File: config.mk
export PLATFORM = ihp-sg13g2
export DESIGN_NAME = hash_ram_loader
export DESIGN_NICKNAME = d
export VERILOG_FILES = /design/src/rtl/hash_loader_pkg.sv /design/src/rtl/loader_addr_gen.sv /design/src/rtl/hash_ram_loader.sv
export SDC_FILE = /design/constraint.sdc
export NUM_CORES = 1
export LEC_CHECK = 0
export ABC_AREA = 1
export BUFFER_PORTS_ARGS = -buffer_cell sg13g2_buf_2
export CAP_MARGIN = 25
export CORE_MARGIN = 20
export CORE_UTILIZATION = 48
export DETAILED_ROUTE_END_ITERATION = 8
export GPL_TIMING_DRIVEN = 0
export PLACE_DENSITY = 0.78
export SLEW_MARGIN = 20
export SYNTH_ARGS = -nofsm -noshare
export SYNTH_HDL_FRONTEND = slang
export SYNTH_SLANG_ARGS = --single-unit
File: constraint.sdc
create_clock -name clk -period 1.89 [get_ports clk]
set_input_delay 0.4725 -clock clk [delete_from_list [all_inputs] [get_ports clk]]
set_output_delay 0.4725 -clock clk [all_outputs]
set_load 0.005 [all_outputs]
File: src/rtl/hash_loader_pkg.sv
// hash_loader_pkg: shared state encoding and byte-order helper for the hash RAM loader
package hash_loader_pkg;
  typedef enum logic [1:0] {IDLE, LOAD, FLUSH, READY} state_t;
  localparam int WORD_BYTES = 8;
  function automatic logic [63:0] byte_rev(input logic [63:0] d);
    for (int i = 0; i < WORD_BYTES; i++) byte_rev[8*i +: 8] = d[8*(WORD_BYTES-1-i) +: 8];
  endfunction
endpackage

File: src/rtl/loader_addr_gen.sv
// loader_addr_gen: write address and remaining-word tracking for one load
module loader_addr_gen #(
  parameter int ADDR_W = 32,
  parameter int CNT_W = 16,
  parameter int ADDR_STRIDE = 8
) (
  input  logic              clk,
  input  logic              rst,
  input  logic              load,
  input  logic              step,
  input  logic [ADDR_W-1:0] base,
  input  logic [CNT_W-1:0]  count,
  output logic [ADDR_W-1:0] addr,
  output logic              last
);
  logic [CNT_W-1:0] remain_q;
  assign last = remain_q == CNT_W'(1);
  always_ff @(posedge clk) begin
    if (rst) begin
      addr <= '0;
      remain_q <= '0;
    end else if (load) begin
      addr <= base;
      remain_q <= count;
    end else if (step) begin
      addr <= addr + ADDR_W'(ADDR_STRIDE);
      remain_q <= remain_q - 1'b1;
    end
  end
endmodule

File: src/rtl/hash_ram_loader.sv
// hash_ram_loader: streams 64-bit hash words into the HASH RAM and flags hash_ready when committed
module hash_ram_loader
  import hash_loader_pkg::*;
#(
  parameter int ADDR_W = 32,
  parameter int CNT_W = 16,
  parameter int ADDR_STRIDE = 8,
  parameter int BYTE_SWAP = 0
) (
  input  logic              clk,
  input  logic              rst,
  input  logic              start,
  input  logic [ADDR_W-1:0] base_addr,
  input  logic [CNT_W-1:0]  word_count,
  input  logic              s_valid,
  input  logic [63:0]       s_data,
  output logic              s_ready,
  output logic [ADDR_W-1:0] ram_waddr,
  output logic [63:0]       ram_wdata,
  output logic [7:0]        ram_wmask,
  output logic              ram_wen,
  output logic              hash_ready,
  input  logic              release_buf,
  output logic              busy,
  output logic [CNT_W-1:0]  words_done
);
  state_t state;
  logic hs, last, accept;
  logic [ADDR_W-1:0] addr_q;
  assign s_ready = state == LOAD;
  assign hs = s_valid & s_ready;
  assign accept = start & (state == IDLE);
  loader_addr_gen #(.ADDR_W(ADDR_W), .CNT_W(CNT_W), .ADDR_STRIDE(ADDR_STRIDE)) u_addr (
    .clk(clk), .rst(rst), .load(accept), .step(hs),
    .base(base_addr), .count(word_count), .addr(addr_q), .last(last)
  );
  always_ff @(posedge clk) begin
    if (rst) begin
      state <= IDLE;
      ram_wen <= 1'b0;
      ram_wmask <= '0;
      ram_waddr <= '0;
      ram_wdata <= '0;
      hash_ready <= 1'b0;
      busy <= 1'b0;
      words_done <= '0;
    end else begin
      ram_wen <= hs;
      ram_wmask <= {WORD_BYTES{hs}};
      if (hs) begin
        ram_waddr <= addr_q;
        ram_wdata <= BYTE_SWAP != 0 ? byte_rev(s_data) : s_data;
        words_done <= words_done + 1'b1;
      end
      case (state)
        IDLE: if (start) begin
          busy <= 1'b1;
          words_done <= '0;
          hash_ready <= word_count == '0;
          state <= word_count == '0 ? READY : LOAD;
        end
        LOAD: if (hs && last) state <= FLUSH;
        FLUSH: begin
          hash_ready <= 1'b1;
          state <= READY;
        end
        READY: if (release_buf) begin
          hash_ready <= 1'b0;
          busy <= 1'b0;
          state <= IDLE;
        end
        default: state <= IDLE;
      endcase
    end
  end
endmodule
[Word level (Yosys, flattened, before mapping)]
Cells that the tools add are included.
Cells by class
  add/subtract/negate cells: 3
  equality and inequality tests: 7
  mux-type cells: 17
  bitwise logic cells: 2
  reductions and logical operators: 9
Operators by type and width (number)
  $mux 16: 5
  $mux 32: 2
  $add 32x4->32 const B: 1
  $add 16x1->16 const B: 1
  $eq 16x1->1 const B: 1
  $logic_not 16->1: 1
  $sub 16x1->16 const B: 1
  $reduce_and 3->1: 3
  $mux 2: 4
  $pmux 2 s4: 1
  $eq 2x2->1 const B: 2
  $ne 2x2->1 const B: 2
  $reduce_bool 2->1: 2
  $mux 1: 3
  $pmux 1 s3: 1
  $reduce_bool 3->1: 1
  $and 1x1->1: 2
  $eq 2x1->1 const B: 1
  $logic_not 2->1: 1
  $ne 2x1->1 const B: 1
  $pmux 1 s2: 1
  $logic_and 1x1->1: 1
Word-level totals
  register bits after elaboration: 166
  output and inout bits: 124
  logic and storage cells: 48

[Logic depth before layout (Yosys ltp)]
Gate-level depths: netlist of run 1.
  depth after elaboration: 5
  gate-level depth with buffers: 24
  depth with buffers taken out: 24

[Cells and area by module]
A second synthesis of run 1 with hierarchy kept.
Unflattened totals
  cells, all modules: 896
  area, all modules: 14096.3 µm²
Modules (own cells, without submodules)
  hash_ram_loader: times used 1, cells each 545, area each 9099.2 µm²
  loader_addr_gen: times used 1, cells each 351, area each 4997.1 µm²

[Worst setup path after synthesis of run 1]
OpenSTA, ideal clock, no wires.
  path type: input to register
  start point: in s_valid
  end point: reg words_done[15]
  library setup time: 121 ps
  arrival time: 1876 ps
  slack: -107 ps
  stages: 23
  path buffers: 0
  path through: nand2_2 > inv_8 > nand2_1 > inv_2 > nand2_2 > inv_2 > nand2_2 > inv_2 > nand2_1 > inv_4 > nand2_2 > nor2b_2 > nand2_1 > nor2b_2 > nand2_2 > nor2b_2 > nand2_1 > nor2b_2 > nand2_2 > nor2b_2 > nand2_1 > xor2_1 > nor2_1
On the way
  cells in the longest elaborated chain, start to end: 4
Ends and longest elaborated chain
  start: declaration: RTL line hash_ram_loader.sv:15  | input logic s_valid,
  $and 1x1->1 (*): RTL line hash_ram_loader.sv:31  | assign hs = s_valid & s_ready;
  $mux 16 (*): RTL line hash_ram_loader.sv:50  | if (hs) begin
  $mux 16: RTL line hash_ram_loader.sv:56  | IDLE: if (start) begin
  $mux 16 (*): RTL line hash_ram_loader.sv:55  | case (state)
  end signal: assignment: RTL line hash_ram_loader.sv:53  | words_done <= words_done + 1'b1;
  end: declaration: RTL line hash_ram_loader.sv:25  | output logic [CNT_W-1:0] words_done
Mark *: on every way between the ends. The rest lies on a longest branch, timed or not.
A chain may end at the register's enable or synchronous reset.

[Final worst setup path of run 1]
  start point: reg u_addr.addr[5]
  end point: reg u_addr.addr[30]
On the way
  cells in the longest elaborated chain, start to end: 3
Ends and longest elaborated chain
  start: declaration: RTL line loader_addr_gen.sv:13  | output logic [ADDR_W-1:0] addr,
  start signal: assignment: RTL line loader_addr_gen.sv:23  | addr <= base;
  start signal: assignment: RTL line loader_addr_gen.sv:26  | addr <= addr + ADDR_W'(ADDR_STRIDE);
  $add 32x4->32: RTL line loader_addr_gen.sv:26
  $mux 32: RTL line loader_addr_gen.sv:25  | end else if (step) begin
  $mux 32: RTL line loader_addr_gen.sv:22  | end else if (load) begin
No other way between the ends. The select of a mux whose other input is x is not followed.

==> results of run 1 <==
-- critical path, cell delays in order, from the launching register on --
cell      delay, ps
dfrbpq_1        190
inv_4            50
nor3_2          120
nand4_1         110
buf_2           110
nor3_2          110
nand4_1         120
buf_2           120
nor3_2          100
nand4_1         160
nor3_2          120
inv_2            50
nor2_2          120
nand2_1          80
nand2_1          50
nand3_1         110
a21oi_2          90
-- per-stage QoR --
step / hold slack (ps) / setup slack [ps] / std cells
floorplan: 269.2 / -24.73 / 1056
global placement: 274.7 / -342.4 / 1296
detailed placement: 276.8 / -428.8 / 1349
CTS: 283.8 / -87.74 / 1448
global route: 279.5 / -240.0 / 1457
finish: 281.8 / -62.43 / 1457
-- final cells by class --
cell class / count / area [um^2] / share of cell area (%)
sequential: 165 / 8092 / 40.55
multi-input combinational: 525 / 4834 / 24.22
timing repair buffer: 347 / 2970 / 14.88
clock buffer: 49 / 1504 / 7.536
tie: 165 / 1198 / 6.000
inverter: 141 / 811.0 / 4.064
buffer: 60 / 522.5 / 2.618
clock inverter: 5 / 27.22 / 0.1364
-- metal layers --
| layer | track usage, % | up-vias | routed length, um |
|---|---|---|---|
| Metal1 | - | 4053 | - |
| Metal2 | 28.17 | 3519 | 19380 |
| Metal3 | 17.53 | 266 | 16950 |
| Metal4 | 0.2961 | 2 | 1749 |
| Metal5 | 0 | - | 5 |
-- registers in the layout (all words and copies together), names as in the netlist --
name and cells:
ram_wdata 64, ram_waddr 32, u_addr.addr 32, u_addr.remain_q 16, words_done 16, state 2
busy 1, hash_ready 1, ram_wen 1
-- report_power, final --
part           internal (mW)  total [mW]  switching, mW
Combinational          0.514        1.32          0.803
Sequential              5.23        5.36          0.137
Clock                   2.52        3.66           1.15
-- worst paths after layout --
check | to | cells past startpoint | from | slack, ps
max reg2reg | u_addr.addr[30]$_SDFFE_PP0P_ | 16 | u_addr.addr[5]$_SDFFE_PP0P_ | -60
min | ram_wdata[36]$_SDFFE_PP0P_ | 2 | ram_wdata[36]$_SDFFE_PP0P_ | 280
min reg2reg | ram_wdata[36]$_SDFFE_PP0P_ | 2 | ram_wdata[36]$_SDFFE_PP0P_ | 280
max | u_addr.addr[30]$_SDFFE_PP0P_ | 16 | u_addr.addr[5]$_SDFFE_PP0P_ | -60
-- cell families after synthesis --
logic type                synth area share, %
xor gates and xnor gates               0.5121
other                                 0.05121
and+or+nand+nor                         12.93
DFF                                     57.03
buffers and inverters                   9.320
AOI/OAI and AO/OA                       20.15
-- synth_stat cells --
library cell	n
dfrbpq_1	165
o21ai_1	144
inv_1	132
a21oi_1	126
nand2_1	61
nor2_1	58
buf_1	56
a22oi_1	31
nand3_1	23
nor3_1	19
nor2b_1	13
nand2_2	9
inv_2	7
nand4_1	7
nor2b_2	7
nor4_1	5
nand2b_1	4
nor3_2	4
buf_8	3
xnor2_1	3
a21oi_2	2
a221oi_1	2
nand3b_1	2
xor2_1	2
a21o_1	1
buf_16	1
inv_4	1
inv_8	1
nand2b_2	1
nor2_2	1
tiehi	1
-- what timing repair did --
action	in CTS	in global routing
setup buffers	45	19
resized for setup	13	16
endpoints found under the hold margin	0	0
setup endpoints to repair	18	53
pin swaps	11	11
cloned	0	0
==> flow_summary.json, run 1 <==
{
  "slew_headroom_pct": 88.67,
  "synth_cell_types": 31,
  "pin_count": 241,
  "slew_violations": 0,
  "grt_usage_pct": 11.19,
  "gp_congestion": 0.5762,
  "drt_iter0_drc": 484,
  "numCtsBuffers": 49,
  "drv_fanout": 1,
  "grt_max_degree": 17,
  "ant_nets": 0,
  "status": "complete, but fails checks",
  "clkTransAtPathRegs_ps": 30,
  "ir_worst_vdd_v": 0.005657,
  "cts_hold_buf": 0,
  "die_w_um": 211.8,
  "post-route-min-period_ps": 1952,
  "start_util_pct": 49.73,
  "p_per_area_nw_per_um2": 518.2,
  "grt_pass1_vias": 7897,
  "coreArea_um2": 28500,
  "hp-class": "register to register",
  "yosysTopAreaCell": "dfrbpq_1",
  "grt_pass1_wl_um": 57090,
  "fp.dieArea_um2": 44880,
  "finalCritPeriodShare_pct": 103.3,
  "dpl.hpwl_um": 30270,
  "worst-slew-pin-transition_ps": 284.1,
  "fin_total_pwr_mw": 10.34,
  "violations": "max-fanout violations, negative setup slack",
  "cts_tree": "done",
  "antenna_found_initial": 0,
  "cap_violations": 0,
  "syn_area_um2": 14170,
  "clock_sinks": 165,
  "hold_viol": 0,
  "area_growth_pct": 40.81,
  "drc_errors": 0,
  "ys_ff_latch": 165,
  "synth_area_leaders": "dfrbpq_1, o21ai_1, a21oi_1, inv_1, nand2_1",
  "mostFrequentLayoutCells": "buf_2, tiehi, dfrbpq_1, buf_1, o21ai_1",
  "synth_top_area_share_pct": 57.03,
  "endpoint_kind": "register",
  "syn_inst": 892,
  "dr.pass1.iters": 5,
  "fin_tns_setup_ps": -234.3,
  "wl_per_cell_um": 26.14,
  "drive_gt1_share_pct": 24.71,
  "root_buffer": "buf_8",
  "finalWorstSetupSlack_ps": -62.43,
  "clock_latency_ps": 370,
  "portBuffers": 240,
  "mostFrequentLayoutCell": "buf_2",
  "clock_skew_ps": 6.578,
  "gr-total-overflow": 0,
  "arrival_ps": 2190,
  "fmax_ghz": 0.5122,
  "placed_area_um2": 17940,
  "via_count": 7840,
  "worstSetupPathType": "register to register",
  "routed_via_density": 5.381,
  "fin_util_pct": 70.03,
  "fillers": 1409,
  "wirelength_um": 38080,
  "cp_max_fo": 5,
  "crit_required_ps": 2130,
  "yosys_warnings": 1,
  "final_cell_area_um2": 19960,
  "start_kind": "register",
  "nets": 1571,
  "seq_area_frac_synth_pct": 57.03,
  "leakagePower_nw": 659.0,
  "tap_cells": 0,
  "die-height_um": 211.8,
  "clockBufferDepth": 3,
  "rows": 44,
  "h-tree-depth": 5,
  "n_antenna_cell": 0,
  "rsz0062_at_grt": "true",
  "syn_area_per_cell_um2": 15.89,
  "setup_viol": 6
}
No activity file was read; power rests on OpenSTA's default activity.
==> inputs of run 2 (changes only) <==
==> constraint.sdc (replaced) <==
create_clock -name clk -period 1.89 [get_ports clk]
set_input_delay 0.189 -clock clk [delete_from_list [all_inputs] [get_ports clk]]
set_output_delay 0.189 -clock clk [all_outputs]
set_load 0.005 [all_outputs]
==> run 2 against run 1 <==
  * The flow still finishes with violations (max-fanout violations, negative setup slack)
  * Via count grew 2.4%
  * Fmax grew 2.9%
  * Clock skew is essentially flat
  * Worst setup slack gained 56 ps
  * Clock power is essentially flat
  * Non-clock buffer count grew 26
  * Clock-buffer cell count is the same
  * Critical path type unchanged
  * Largest power group unchanged
==> flow_summary.json, run 2 (synthesized netlist as in run 1, its figures left out) <==
{
  "status": "complete, but fails checks",
  "violations": "max-fanout violations, negative setup slack",
  "grt_pass1_vias": 7830,
  "antenna_found_initial": 0,
  "start_util_pct": 49.73,
  "rsz0062_at_grt": "true",
  "die_w_um": 211.8,
  "coreArea_um2": 28500,
  "numCtsBuffers": 49,
  "largest_reg_flops": 64,
  "wirelength_um": 38910,
  "slew_violations": 0,
  "nets": 1597,
  "area_growth_pct": 43.11,
  "wl_per_cell_um": 26.24,
  "drt_iter0_drc": 530,
  "preCtsSetupSlack_ps": -405.4,
  "worst-slew-pin-transition_ps": 276.1,
  "fin_total_pwr_mw": 10.39,
  "portBuffers": 240,
  "hp-class": "input pin to register",
  "reg_top3": "ram_wdata x64, ram_waddr x32, u_addr.addr x32",
  "slew_headroom_pct": 88.99,
  "ir_worst_vdd_v": 0.005681,
  "clkTransAtPathRegs_ps": 30,
  "cap_violations": 0,
  "routed_via_density": 5.413,
  "n_antenna_cell": 0,
  "dpl.hpwl_um": 29730,
  "grt_usage_pct": 11.23,
  "top_register": "ram_wdata",
  "via_count": 8027,
  "die-height_um": 211.8,
  "hold_viol": 0,
  "clock_skew_ps": 6.600,
  "grt_pass1_wl_um": 56760,
  "root_buffer": "buf_8",
  "clockBufferDepth": 3,
  "gp_congestion": 0.5767,
  "ant_nets": 0,
  "crit_required_ps": 2130,
  "endpoint_kind": "register",
  "finalWorstSetupSlack_ps": -6.555,
  "gr-total-overflow": 0,
  "mostFrequentLayoutCells": "buf_2, tiehi, buf_1, dfrbpq_1, o21ai_1",
  "clock_sinks": 165,
  "grt_max_degree": 17,
  "mostFrequentLayoutCell": "buf_2",
  "setup_viol": 3,
  "tap_cells": 0,
  "finalCritPeriodShare_pct": 100.3,
  "p_per_area_nw_per_um2": 512.2,
  "fmax_ghz": 0.5273,
  "drive_gt1_share_pct": 25.76,
  "leakagePower_nw": 656.1,
  "worstSetupPathType": "register to register",
  "dr.pass1.iters": 5,
  "cts_tree": "done",
  "fp.dieArea_um2": 44880,
  "cp_max_fo": 3,
  "arrival_ps": 2130,
  "drv_fanout": 1,
  "drc_errors": 0,
  "pin_count": 241,
  "rows": 44,
  "clock_latency_ps": 370,
  "post-route-min-period_ps": 1897,
  "start_kind": "register",
  "h-tree-depth": 5
}
==> run 2: changes by cell type in the layout (fill, tap and decap cells not counted), moves of 2 or more <==
cell,previous run,this run
inv_2,8,10
buf_1,154,163
buf_8,36,38
nor2_1,54,51
nor2_2,5,8
dlygate4sd3_1,0,5
nand2_2,19,23
nand2_1,51,47
buf_2,249,258
inv_1,134,132
==> run 2: final cells by class <==
class	count	area, um^2
clock buffers	49	1504
tie cells	165	1198
flip-flops and latches	165	8092
inverters	141	814.7
multi-input cells	525	4866
clock inverters	5	27.22
fillers	1317	8216
repair buffers	373	3260
plain buffers	60	522.5
==> run 2: repair_timing <==
action                                 4_1_cts  5_1_grt
gates resized for setup                     14       42
setup buffers                               56       27
endpoints found under the hold margin        2        3
pin swaps                                   10       18
hold buffers                                 2        3
setup endpoints to repair                   22       56
==> run 2: stage by stage <==
step | utilization (%) | setup TNS [ps] | std cells | area [um^2] | hold slack [ps]
3_5_place_dp | 62.91 | -3556 | 1349 | 17930 | 277.3
4_1_cts | 70.02 | -125.5 | 1461 | 19960 | 1.370
6_report | 71.17 | -13.01 | 1483 | 20290 | 25.39
3_3_place_gp | 61.56 | -2324 | 1296 | 17550 | 274.8
2_1_floorplan | - | 0 | 1056 | 15370 | 269.2
5_1_grt | 71.17 | -1342 | 1483 | 20290 | 3.494
==> run 2: layer usage <==
layer   vias to the layer above  wire [um]  part of all wire [%]  global-route usage [%]
Metal1                     4109          -                     -                       -
Metal2                     3603      20230                    52                   28.20
Metal3                      313      16780                    43                   17.69
Metal4                        2       1890                   4.9                  0.2368
Metal5                        -         11                 0.028                       0
==> run 2: final timing paths <==
kind	from	endpoint	slack (ps)	depth (start not counted)
max	u_addr.addr[3]$_SDFFE_PP0P_	u_addr.addr[31]$_SDFFE_PP0P_	-7	15
min	word_count[15]	u_addr.remain_q[15]$_SDFFE_PP0P_	30	3
max reg2reg	u_addr.addr[3]$_SDFFE_PP0P_	u_addr.addr[31]$_SDFFE_PP0P_	-7	15
min reg2reg	ram_wdata[28]$_SDFFE_PP0P_	ram_wdata[28]$_SDFFE_PP0P_	290	2
==> run 2: power by group <==
group          switching (mW)  internal, mW  total, mW
Sequential              0.137          5.23       5.36
Combinational           0.815         0.541       1.36
Clock                    1.15          2.52       3.67
==> run 2: worst max-delay path: stages (launching register included) <==
cell and delay, ps:
dfrbpq_2 190, nand2_2 60, nor3_2 90, nand4_1 170, nor3_2 130, nand4_1 120, buf_4 110, nor3_2 80
nand4_1 180, nor3_2 130, buf_1 110, nand4_1 160, nand2_1 90, nand2_2 60, nand2_2 40, a21oi_2 50
==> inputs of run 3 (changes only) <==
- CORE_UTILIZATION: 48 -> 53
- PLACE_DENSITY: 0.78 -> 0.82
- SYNTH_HIERARCHICAL: unset -> 1
- clock period: 1.89 -> 2 ns (I/O delays scaled with it)
==> run 3 against run 2 <==
  * The flow still finishes with violations (max-fanout violations, negative setup slack)
  * Final cell count decreased by 1.9%
  * Utilization is 5.5 points higher
  * Synthesized cell count increased by 0.45%
  * Worst hold slack got worse by 6.5 ps
  * First-iteration DRC count decreased by 31%
  * Clock-buffer cell count is the same
  * Largest cell class unchanged
==> flow_summary.json, run 3 <==
{
  "synth_area_leaders": "dfrbpq_1, a21oi_1, o21ai_1, inv_1, a22oi_1",
  "slowest_delay_ps": 190,
  "coreArea_um2": 25830,
  "n_antenna_cell": 0,
  "numCtsBuffers": 49,
  "worstPathCellList": "nor2_2 > nand2_2 > nor2_2 > inv_2 > nor2_2 > inv_2 > nor3_2 > buf_2 > buf_1 > buf_1 > buf_1 > buf_1 > buf_1 > buf_1 > buf_1 > buf_1 > buf_1 > buf_1 > buf_1 > nor2_1 > o21ai_1 > a21oi_1",
  "fin_total_pwr_mw": 9.341,
  "crit_path_end": "u_addr/remain_q[7]$_SDFFE_PP0P_",
  "clkTransAtPathRegs_ps": 30,
  "yosys_warnings": 4,
  "clock_skew_ps": 4.979,
  "violations": "max-fanout violations, negative setup slack",
  "wl_per_cell_um": 25.39,
  "metal4_length_um": 1619,
  "status": "complete, but fails checks",
  "share_seq_of_total_power_pct": 52.6,
  "yosysMostFrequentCell": "dfrbpq_1",
  "grt_pass1_vias": 7753,
  "portBuffers": 240,
  "tap_cells": 0,
  "finalWorstSetupSlack_ps": -13.18,
  "h-tree-depth": 5,
  "reg_top3": "ram_wdata x64, ram_waddr x32, u_addr/addr x32",
  "post-route-min-period_ps": 2013,
  "ir_worst_vdd_v": 0.008828,
  "fin_tns_setup_ps": -13.18,
  "ys_top_cells_by_count": "dfrbpq_1, inv_1, a21oi_1",
  "drt_iter0_drc": 366,
  "largest_reg_flops": 64,
  "pwr-share-comb_pct": 10.4,
  "dr.pass1.iters": 5,
  "arrival_ps": 2250,
  "drv_fanout": 1,
  "cts_tree": "done",
  "worstSetupPathType": "register to register",
  "clock_latency_ps": 370,
  "syn_area_per_cell_um2": 15.73,
  "synth_cell_types": 27,
  "hp-class": "input pin to register",
  "cap_violations": 0,
  "gp_congestion": 0.5907,
  "synth_top_area_share_pct": 57.34,
  "start_kind": "register",
  "die-height_um": 203.1,
  "p_int_mw": 7.583,
  "reg2reg_to": "u_addr/remain_q[7]$_SDFFE_PP0P_",
  "root_buffer": "buf_8",
  "clkPwrFrac_pct": 37.0,
  "clockBufferDepth": 3,
  "clock_sinks": 165,
  "area_growth_pct": 40.55,
  "top_register": "ram_wdata",
  "die_w_um": 203.1,
  "grt_pass1_wl_um": 54400,
  "synth_comb_area_leader": "compound AO/OA/AOI/OAI gates",
  "switchingPower_mw": 1.758,
  "synth_flop_cell": "dfrbpq_1",
  "dpl.hpwl_um": 28380,
  "leakagePower_nw": 504.8,
  "drive_gt1_share_pct": 22.75,
  "worst-slew-pin-transition_ps": 228.5,
  "pin_count": 241,
  "drc_errors": 0,
  "grt_usage_pct": 11.41,
  "routed_via_density": 5.495,
  "fillers": 1148,
  "crit_top_cell": "buf_1",
  "yosysTopAreaCell": "dfrbpq_1",
  "cp_max_fo": 3,
  "ys_ff_latch": 165,
  "ant_nets": 0,
  "synth_compound_area_share_pct": 20.51,
  "slew_violations": 0,
  "metal2_length_um": 19000,
  "netSwitchingFraction_pct": 18.82,
  "endpoint_kind": "register",
  "mostFrequentLayoutCell": "buf_2",
  "p_per_area_nw_per_um2": 471.4,
  "gr-total-overflow": 0,
  "hold_depth": 3,
  "syn_inst": 896,
  "nets": 1569,
  "grt_max_degree": 17,
  "critical-path-top-delay-family": "buffers and inverters",
  "yosys.area_share.simple_pct": 12.24,
  "via_count": 7995,
  "dr_wl_metal3_um": 16250,
  "cp.depth": 22,
  "rows": 42,
  "synth_xor_area_share_pct": 0.4119,
  "crit_required_ps": 2240,
  "slew_headroom_pct": 90.89,
  "setup_viol": 1,
  "timing.rr.start": "u_addr/remain_q[0]$_SDFFE_PP0P_",
  "fp.dieArea_um2": 41250,
  "mostFrequentLayoutCells": "buf_2, tiehi, dfrbpq_1, inv_1, buf_1",
  "wirelength_um": 36950,
  "antenna_found_initial": 0,
  "startpoint": "u_addr/remain_q[0]$_SDFFE_PP0P_",
  "cp_num_buf_inv": 14,
  "ff2ff_path_depth": 22,
  "synth.area.mux_share_pct": 0,
  "slowest_stage": "dfrbpq_2",
  "fin_util_pct": 76.70,
  "syn_area_um2": 14100,
  "finalCritPeriodShare_pct": 100.7,
  "r2r_setup_slack_ps": -10,
  "start_util_pct": 54.57,
  "whs_ps": 18.90,
  "seq_area_frac_synth_pct": 57.34,
  "fmax_ghz": 0.4967,
  "hold_viol": 0
}
## run 3: cell count changes after synthesis, moves of 4 or more
cell      before  now
inv_2          7    1
nand2_2        9    1
nor2_1        58   40
a22oi_1       31   41
nand2b_1       4   15
nor3_2         4   10
nand2_1       61   44
nand3_1       23   34
nor3_1        19   15
o21ai_1      144  118
inv_1        132  160
a21oi_1      126  150
nor2b_2        7    0
## run 3: worst min-delay path by stage
| stage | startpoint | to | slack [ps] |
|---|---|---|---|
| floorplan | rst | busy$_SDFFE_PP0P_ | 250 |
| global placement | ram_waddr[26]$_SDFFE_PP0P_ | ram_waddr[26]$_SDFFE_PP0P_ | 280 |
| finish | base_addr[0] | u_addr/addr[0]$_SDFFE_PP0P_ | 20 |
| global route | base_addr[2] | u_addr/addr[2]$_SDFFE_PP0P_ | 4 |
| detailed placement | ram_wdata[50]$_SDFFE_PP0P_ | ram_wdata[50]$_SDFFE_PP0P_ | 280 |
| CTS | base_addr[0] | u_addr/addr[0]$_SDFFE_PP0P_ | 3 |
## run 3: through the flow
stage	cell area [um^2]	std cells	setup slack [ps]
6_report	19820	1455	-13.18
3_3_place_gp	17460	1299	-193.8
3_5_place_dp	17810	1348	-211.5
5_1_grt	19820	1455	-128.6
2_1_floorplan	15280	1059	214.5
4_1_cts	19410	1408	12.30
## run 3: cell type report
type | instances | area, um^2 | area share (%)
Clock buffer | 49 | 1504 | 7.591
Clock inverter | 5 | 27.22 | 0.1373
Timing Repair Buffer | 342 | 2936 | 14.82
Inverter | 161 | 892.7 | 4.505
Tie cell | 165 | 1198 | 6.043
Sequential cell | 165 | 8092 | 40.84
Multi-Input combinational cell | 507 | 4705 | 23.74
Buffer | 61 | 460.9 | 2.326
## run 3: metal layers
metal | track usage (%) | share of wire, % | vias up
Metal1 | - | - | 4069
Metal2 | 28.48 | 51 | 3659
Metal3 | 18.14 | 44 | 263
Metal4 | 0.1704 | 4.4 | 4
Metal5 | 0 | 0.20 | -
## run 3: power by group through the flow
stage / sequential, mW / clock, mW / combinational (mW)
final: 4.91 / 3.46 / 0.973
after global routing: 4.93 / 3.63 / 1.07
after CTS: 4.91 / 3.49 / 0.846
after detailed placement: 4.94 / 0 / 0.835
after global placement: 4.93 / 0 / 0.774
after floorplan: 4.92 / 0 / 0.431
## run 3: tightest hold or removal path, stage by stage
cell and delay [ps]:
buf_2 60, inv_1 30, a21oi_1 60
## run 3: repair_timing
item	4_1_cts	5_1_grt
endpoints found under the setup margin	42	40
endpoints found under the hold margin	1	0
gates resized for setup	4	22
pin swaps	5	24
setup buffers	5	49
hold buffers	1	0
## run 3: kinds of logic (layout without fill, tap and decap cells)
family                 after synthesis  in the layout
AO/OA/AOI/OAI                      310            310
XOR/XNOR                             4              4
buffers and inverters              222            618
flip-flops                         165            165
other                                2            165
AND/OR/NAND/NOR                    193            193
